## config.mk

```make
export PLATFORM = asap7
export DESIGN_NAME = branch_tag_manager
export DESIGN_NICKNAME = d
export VERILOG_FILES = /design/src/rtl/branch_tag_manager.sv
export SDC_FILE = /design/constraint.sdc
export NUM_CORES = 1
export LEC_CHECK = 0
export BUFFER_PORTS_ARGS = -buffer_cell BUFx3_ASAP7_75t_R
export CAP_MARGIN = 20
export CORE_ASPECT_RATIO = 1.25
export CORE_MARGIN = 1.5
export CORE_UTILIZATION = 45
export CORNER = TC
export DETAILED_ROUTE_END_ITERATION = 8
export PLACE_DENSITY_LB_ADDON = 0.08
export SKIP_CTS_REPAIR_TIMING = 1
export SLEW_MARGIN = 15
export SYNTH_ARGS = -nofsm -noshare
export SYNTH_HDL_FRONTEND = slang
export SYNTH_SLANG_ARGS = --single-unit
```

## constraint.sdc

```tcl
# times in ps, capacitances in fF
create_clock -name clk -period 830 [get_ports clk]
set_clock_uncertainty 20 [all_clocks]
set_input_delay 0 -clock clk [delete_from_list [all_inputs] [get_ports clk]]
set_output_delay 0 -clock clk [all_outputs]
set_load 1 [all_outputs]
```

## src/rtl/branch_tag_manager.sv

```systemverilog
// In-flight branch tag allocator: tags are kept in program order in a circular buffer.
// Resolved tags retire in order. A mispredict squashes all younger tags and blocks allocation for a while.
module branch_tag_manager #(
  parameter int NUM_TAGS        = 4,
  parameter int TAG_W           = $clog2(NUM_TAGS),
  parameter int RECOVERY_CYCLES = 2
) (
  input  logic                clk,
  input  logic                rst,
  input  logic                alloc_req,
  output logic                alloc_grant,
  output logic [TAG_W-1:0]    alloc_id,
  output logic                alloc_color,
  input  logic                resolve_valid,
  input  logic [TAG_W-1:0]    resolve_id,
  input  logic                resolve_color,
  input  logic                resolve_miss,
  output logic                full,
  output logic                recovering,
  output logic                flush_valid,
  output logic [TAG_W-1:0]    flush_id,
  output logic                flush_color,
  output logic [NUM_TAGS-1:0] active_mask,
  output logic [TAG_W:0]      count
);

  localparam int PTR_W = TAG_W + 1;
  localparam int CNT_W = $clog2(RECOVERY_CYCLES + 1);
  localparam logic [PTR_W-1:0] PTR_ONE = PTR_W'(1);
  localparam logic [CNT_W-1:0] CNT_ONE = CNT_W'(1);
  localparam logic [CNT_W-1:0] RELOAD  = CNT_W'(RECOVERY_CYCLES - 1);

  typedef enum logic {
    IDLE    = 1'b0,
    RECOVER = 1'b1
  } state_t;

  state_t state_reg, state_next;
  logic [CNT_W-1:0]    rec_cnt_reg, rec_cnt_next;
  logic [PTR_W-1:0]    head_reg, tail_reg;
  logic [NUM_TAGS-1:0] valid_reg, resolved_reg, color_reg;
  logic                flush_valid_reg, flush_color_reg;
  logic [TAG_W-1:0]    flush_id_reg;

  logic [TAG_W-1:0]    head_idx, tail_idx;
  logic [PTR_W-1:0]    miss_ptr, tail_dist;
  logic                resolve_match, mispredict, release_head;
  logic [NUM_TAGS-1:0] younger;

  assign head_idx = head_reg[TAG_W-1:0];
  assign tail_idx = tail_reg[TAG_W-1:0];

  // A resolve only counts if it names a live tag of the current generation.
  assign resolve_match = resolve_valid && valid_reg[resolve_id]
                         && (color_reg[resolve_id] == resolve_color);
  assign mispredict    = resolve_match && resolve_miss;
  assign release_head  = valid_reg[head_idx] && resolved_reg[head_idx];

  assign count       = tail_reg - head_reg;
  assign full        = (count == PTR_W'(NUM_TAGS));
  assign alloc_grant = alloc_req && !full && (state_reg == IDLE) && !mispredict;
  assign alloc_id    = tail_idx;
  assign alloc_color = tail_reg[TAG_W];

  assign miss_ptr  = {resolve_color, resolve_id};
  assign tail_dist = tail_reg - miss_ptr;

  genvar gi;
  generate
    for (gi = 0; gi < NUM_TAGS; gi++) begin : g_slot
      localparam logic [TAG_W-1:0] SLOT = TAG_W'(gi);
      logic [TAG_W-1:0] slot_dist;
      logic             alloc_hit, release_hit, resolve_hit;

      // Slot lies strictly after the mispredicted tag and before the old tail.
      assign slot_dist   = SLOT - resolve_id;
      assign younger[gi] = (slot_dist != '0) && ({1'b0, slot_dist} < tail_dist);
      assign alloc_hit   = alloc_grant && (tail_idx == SLOT);
      assign release_hit = release_head && (head_idx == SLOT);
      assign resolve_hit = resolve_match && (resolve_id == SLOT);

      always_ff @(posedge clk or posedge rst) begin
        if (rst) begin
          valid_reg[gi]    <= 1'b0;
          resolved_reg[gi] <= 1'b0;
          color_reg[gi]    <= 1'b0;
        end else begin
          if (alloc_hit) begin
            valid_reg[gi]    <= 1'b1;
            resolved_reg[gi] <= 1'b0;
            color_reg[gi]    <= tail_reg[TAG_W];
          end else begin
            if (release_hit || (mispredict && younger[gi]))
              valid_reg[gi] <= 1'b0;
            if (resolve_hit)
              resolved_reg[gi] <= 1'b1;
          end
        end
      end
    end
  endgenerate

  always_ff @(posedge clk or posedge rst) begin
    if (rst) begin
      head_reg <= '0;
      tail_reg <= '0;
    end else begin
      if (mispredict)
        tail_reg <= miss_ptr + PTR_ONE;
      else if (alloc_grant)
        tail_reg <= tail_reg + PTR_ONE;
      if (release_head)
        head_reg <= head_reg + PTR_ONE;
    end
  end

  always_ff @(posedge clk or posedge rst) begin
    if (rst) begin
      flush_valid_reg <= 1'b0;
      flush_id_reg    <= '0;
      flush_color_reg <= 1'b0;
    end else begin
      flush_valid_reg <= mispredict;
      if (mispredict) begin
        flush_id_reg    <= resolve_id;
        flush_color_reg <= resolve_color;
      end
    end
  end

  always_ff @(posedge clk or posedge rst) begin
    if (rst) begin
      state_reg   <= IDLE;
      rec_cnt_reg <= '0;
    end else begin
      state_reg   <= state_next;
      rec_cnt_reg <= rec_cnt_next;
    end
  end

  always_comb begin
    state_next   = state_reg;
    rec_cnt_next = rec_cnt_reg;
    case (state_reg)
      IDLE: begin
        if (mispredict) begin
          state_next   = RECOVER;
          rec_cnt_next = RELOAD;
        end
      end
      RECOVER: begin
        if (mispredict)
          rec_cnt_next = RELOAD;
        else if (rec_cnt_reg == '0)
          state_next = IDLE;
        else
          rec_cnt_next = rec_cnt_reg - CNT_ONE;
      end
      default: state_next = IDLE;
    endcase
  end

  assign recovering  = (state_reg == RECOVER);
  assign flush_valid = flush_valid_reg;
  assign flush_id    = flush_id_reg;
  assign flush_color = flush_color_reg;
  assign active_mask = valid_reg;

endmodule

```

==> results of run 1 <==
-- path summary, 6_finish.rpt --
| check | to | from | slack [ps] | cells past startpoint |
|---|---|---|---|---|
| max | active_mask[2] | tail_reg[1] | 426 | 8 |
| min | resolved_reg[0] | alloc_req | 2 | 6 |
| max reg2reg | active_mask[2] | tail_reg[1] | 426 | 8 |
| min reg2reg | color_reg[3] | color_reg[3] | 35 | 1 |
| max in group asynchronous | resolved_reg[1] | rst | 743 | 4 |
| min in group asynchronous | flush_id[0] | rst | 9 | 4 |
-- power groups by stage --
stage | Combinational, mW | Clock, mW | Sequential [mW]
2_1_floorplan | 0.107 | 0 | 0.0719
3_3_place_gp | 0.130 | 0 | 0.0803
3_5_place_dp | 0.131 | 0 | 0.0809
4_1_cts | 0.131 | 0.0168 | 0.0794
5_1_grt | 0.140 | 0.0177 | 0.0809
6_report | 0.133 | 0.0160 | 0.0793
-- area by class of cell --
type / instances / area (sq um)
Clock buffer: 3 / 0.219
Clock inverter: 1 / 0.0875
Fill cell: 330 / 21.1
Inverter: 24 / 1.08
Multi-Input combinational cell: 116 / 12.5
Sequential cell: 25 / 9.48
Tap cell: 58 / 1.69
Tie cell: 25 / 1.09
Timing Repair Buffer: 43 / 3.48
-- worst reg2reg max path, stage by stage, from the launching register on --
cell and delay (ps):
DFFASRHQNx1 99, INVx1 49, FAx1 33, XNOR2x1 33
XNOR2x1 29, AOI21x1 36, AND3x1 46, AO21x1 23
OA21x2 21
-- cell usage in the layout, fill, tap and decap left out, types with 2 or more instances in the layout --
| cell | instances |
|---|---|
| OA21x2 | 6 |
| NAND2x1 | 12 |
| DFFASRHQNx1 | 25 |
| OR2x2 | 2 |
| AOI21x1 | 11 |
| AO21x1 | 14 |
| OR3x1 | 12 |
| BUFx3 | 24 |
| OA211x2 | 7 |
| XOR2x2 | 2 |
| NOR2x1 | 6 |
| AO32x1 | 2 |
| AND2x2 | 12 |
| OAI21x1 | 3 |
| XNOR2x1 | 3 |
| OR4x1 | 3 |
| INVx2 | 2 |
| BUFx2 | 22 |
| XNOR2x2 | 7 |
| INVx1 | 22 |
| AND3x1 | 6 |
| TIEHIx1 | 25 |
| AOI22x1 | 4 |
-- cells by family (layout without fill, tap and decap cells) --
logic type	count (synthesis)	after routing	synth area share, %
flops	25	25	39.6
fa+ha+maj	1	1	0.854
xor+xnor	12	12	8.23
compound gates	49	49	23.0
simple gates	54	54	20.0
buf+inv	32	71	8.05
other cells	1	25	0.183
-- per-layer routing --
metal	GRT usage, %	vias up	share of wire (%)
M7	0	-	0
M6	0	0	0
M5	1.22	0	2.7
M4	1.44	17	7.0
M3	11.6	86	52
M2	12.8	974	38
M1	-	674	-
==> metrics.cfg, run 1 <==
[synth]
ys_seq_area_share_pct = 39.6
synth_cells = 174
synth_most_common_cell = DFFASRHQNx1
async_flop_share_pct = 100
synth_commonest_cells = DFFASRHQNx1, INVx1, AO21x1
syn-cell-area_sq_um = 23.9
yosys_warnings = 1
netlist.area_leader.share_pct = 39.6
synth_ff_type = DFFASRHQNx1
synth_cell_types = 29
synth.area.top_cells = DFFASRHQNx1, AOI21x1, AO21x1
synth.avg_cell_area_sq_um = 0.137
synth_top_area_cell = DFFASRHQNx1
ys_ff_latch = 25

[pwr]
p_per_area_nw_per_um2 = 7720
p_sw_mw = 0.0925
p_comb_share_pct = 58.3
power_frac_clock_pct = 7.0
seq_power_share_pct = 34.7
ir_worst_vdd_v = 0.00138
internal_power_mw = 0.136
p_leak_nw = 19.7
power_mw = 0.228
p_sw_share_pct = 40.5

[detailed_routing]
firstDrtPassIters = 4
post_drt_wl_per_cell_um = 1.65
wl_m2_um = 184
vias = 1751
totalWireLength_um = 486
viasPerCell = 5.94
drc_errors = 0
ant_nets = 0
wl_m4_um = 34
dr.first_iter.drc_count = 59
m3_wirelength_um = 253

[timing]
report.final.slew_viol_count = 0
fmax_mhz = 2470
hold_viol = 0
maxSlewHeadroom_pct = 32.5
hold_slack_ps = 1.54
setup_slack_ps = 426
min_period_over_period_pct = 48.7
setup_tns_ps = 0
period_minus_slack_ps = 404
rsz0062_at_grt = no
worst-slew-pin-transition_ps = 216
setup_viol = 0

[cts]
cts-root-buf = BUFx2
clkTransAtPathRegs_ps = 47
cts_tree = built
h-tree-depth = 1
cts_max_path_buffers = 2
cts_buffers = 3
clock-sinks = 25
insertion_delay_ps = 52

[cells_and_area]
drive_gt1_share_pct = 36.3
final_area_sq_um = 29.6
area_delta_synth_final_pct = 23.8
n_antenna_cell = 0
final_util_pct = 58.3
nNetsFinal = 247
stdcell_count = 295

[global_route]
grt_max_degree = 31
grt_pass1_vias = 1538
grt_overflow = 0
grt_first_pass_wirelength_um = 766
globalRouteTotalUtil_pct = 5.60

[placed_design]
dp.cells = 272
detailed_place.area_sq_um = 27.9
io_buffers = 24
place_ws_ps = 437
gp_congestion = 0.501
hpwlAfterDp_um = 356

[outcome]
status = finished, final reports clean

[flow_run]
drv_cap = 0

[setup_path]
critPathTopFamily = flip-flops
cp_cell_sequence = INVx1 > FAx1 > XNOR2x1 > XNOR2x1 > AOI21x1 > AND3x1 > AO21x1 > OA21x2
required_ps = 846
end_kind = register
critPathMaxStageDelay_ps = 99
critical_path_class = reg2reg
arrival_ps = 420
cp_slowest_cell = DFFASRHQNx1
cp.buffers_inverters = 1
start_kind = register
worstPathMaxFanout = 10
cpMostUsedCell = XNOR2x1

[floorplan]
start_util_pct = 47.1
dieHeight_um = 11.1
core_sq_um = 50.7
ios = 25
dieArea_sq_um = 106
fp-row-count = 29
die_x_um = 9.52

[hold_path]
hold_path.class = in2reg

No activity file was read; power rests on OpenSTA's default activity.
==> run 2: changes to the inputs <==
--- a/config.mk
+++ b/config.mk
@@ -5,6 +5,7 @@
 export SDC_FILE = /design/constraint.sdc
 export NUM_CORES = 1
 export LEC_CHECK = 0
+export ABC_AREA = 1
 export BUFFER_PORTS_ARGS = -buffer_cell BUFx3_ASAP7_75t_R
 export CAP_MARGIN = 20
 export CORE_ASPECT_RATIO = 1.25
==> constraint.sdc (replaced) <==
# times in ps, capacitances in fF
create_clock -name clk -period 324 [get_ports clk]
set_clock_uncertainty 20 [all_clocks]
set_input_delay 0 -clock clk [delete_from_list [all_inputs] [get_ports clk]]
set_output_delay 0 -clock clk [all_outputs]
set_load 1 [all_outputs]
==> metrics.cfg, run 2 <==
[floorplan]
fp-row-count = 31
dieArea_sq_um = 113
start_util_pct = 46.0
core_sq_um = 56.5
ios = 25
die_x_um = 9.80
dieHeight_um = 11.5

[detailed_routing]
dr.first_iter.drc_count = 25
vias = 1961
post_drt_wl_per_cell_um = 1.49
firstDrtPassIters = 2
drc_errors = 0
ant_nets = 0
totalWireLength_um = 524
viasPerCell = 5.57

[synth]
yosys_warnings = 1
synth_cells = 196
netlist.area_leader.share_pct = 36.4
synth.area.top_cells = DFFASRHQNx1, OAI21x1, NOR2x1
syn-cell-area_sq_um = 26.0
synth_most_common_cell = INVx1
synth.avg_cell_area_sq_um = 0.133
async_flop_share_pct = 100
ys_seq_area_share_pct = 36.4
synth_commonest_cells = INVx1, DFFASRHQNx1, NOR2x1
synth_top_area_cell = DFFASRHQNx1
synth_ff_type = DFFASRHQNx1
ys_ff_latch = 25
synth_cell_types = 34

[placed_design]
io_buffers = 24
gp_congestion = 0.524
hpwlAfterDp_um = 420
place_ws_ps = -23.4

[timing]
hold_viol = 0
setup_viol = 16
maxSlewHeadroom_pct = 32.2
fmax_mhz = 2790
period_minus_slack_ps = 358
rsz0062_at_grt = yes
min_period_over_period_pct = 111
setup_slack_ps = -34.5
report.final.slew_viol_count = 0
worst-slew-pin-transition_ps = 217

[global_route]
grt_pass1_vias = 1775
grt_max_degree = 26
grt_overflow = 0
globalRouteTotalUtil_pct = 5.70
grt_first_pass_wirelength_um = 839

[hold_path]
hold_path.class = in2reg
worstHoldPathCells = 6
hp-start = resolve_id[0]
hold_end = active_mask[2]

[setup_path]
arrival_ps = 338
required_ps = 304
start_kind = register
end_kind = output port
r2r_slack_ps = -33
critical_path_class = reg2out
worstPathMaxFanout = 6
rr_worst_depth = 11
timing.rr.end = color_reg[0]
rr_startpoint = head_reg[0]

[outcome]
status = finished with violations
violations = negative setup slack

[cts]
cts_tree = built
clkTransAtPathRegs_ps = 45
cts-root-buf = BUFx2
insertion_delay_ps = 52
cts_buffers = 3
clock-sinks = 25
h-tree-depth = 1
cts_max_path_buffers = 2

[cells_and_area]
final_util_pct = 61.7
nNetsFinal = 300
drive_gt1_share_pct = 39.7
layout_common_cells = BUFx3, INVx1, DFFASRHQNx1, TIEHIx1, BUFx2
area_delta_synth_final_pct = 34.0
final_common_cell = BUFx3
n_antenna_cell = 0

[pwr]
ir_worst_vdd_v = 0.00123
p_per_area_nw_per_um2 = 3580
p_leak_nw = 34.4
power_mw = 0.125

[flow_run]
drv_cap = 0

==> run 2: worst max path at each step <==
stage | from | end
after global routing | head_reg[0] | alloc_grant
after detailed placement | head_reg[0] | color_reg[3]
after floorplan | head_reg[0] | color_reg[3]
after global placement | head_reg[0] | color_reg[3]
final | head_reg[0] | alloc_grant
after CTS | head_reg[0] | alloc_grant
==> run 2: area by class of cell <==
type | instances | area [sq um]
Clock buffer | 4 | 0.292
Fill cell | 328 | 21.6
Inverter | 37 | 1.82
Multi-Input combinational cell | 126 | 14.1
Sequential cell | 25 | 9.48
Tap cell | 62 | 1.81
Tie cell | 25 | 1.09
Timing Repair Buffer | 73 | 6.24
==> run 2: kinds of logic (layout without fill, tap and decap cells) <==
| family | after synthesis | after routing | share of synthesized area, % |
|---|---|---|---|
| other cells | 1 | 25 | 0.168 |
| xor+xnor | 8 | 8 | 4.93 |
| simple gates | 63 | 63 | 24.3 |
| compound gates | 53 | 53 | 23.3 |
| flops | 25 | 25 | 36.4 |
| fa+ha+maj | 2 | 2 | 1.29 |
| buf+inv | 44 | 114 | 9.59 |
==> run 2: layer usage <==
| layer | part of all wire (%) | track usage (%) | up-vias | routed length, um |
|---|---|---|---|---|
| M7 | 0 | 0 | - | 0 |
| M6 | 0 | 0 | 0 | 0 |
| M5 | 3.1 | 1.82 | 0 | 16 |
| M4 | 6.9 | 1.84 | 15 | 36 |
| M3 | 53 | 12.3 | 82 | 277 |
| M2 | 37 | 11.6 | 1079 | 194 |
| M1 | - | - | 785 | - |
==> run 2: per-stage QoR <==
step,cell area (sq um),cells,setup TNS (ps),hold slack [ps]
2_1_floorplan,27.4,220,-172,-2.36
3_3_place_gp,32.9,327,-109,24.0
3_5_place_dp,32.9,327,-141,23.6
4_1_cts,33.2,331,-254,-40.7
5_1_grt,34.9,352,-445,1.22
6_report,34.9,352,-303,0.972
==> run 2: worst max-delay path, stage by stage, from the launching register on <==
cell         delay [ps]
DFFASRHQNx1          79
INVx4                15
NAND2x2              10
FAx1                 23
XOR2x2               33
XOR2x2               35
AND3x4               28
NOR2x2               18
AND2x2               27
BUFx3                17
==> run 2: power breakdown <==
part           internal, mW  total (mW)  switching, mW
clock network        0.0127      0.0413         0.0286
registers            0.0609      0.0609              0
logic               0.00866      0.0224         0.0137
total                0.0822       0.125         0.0424
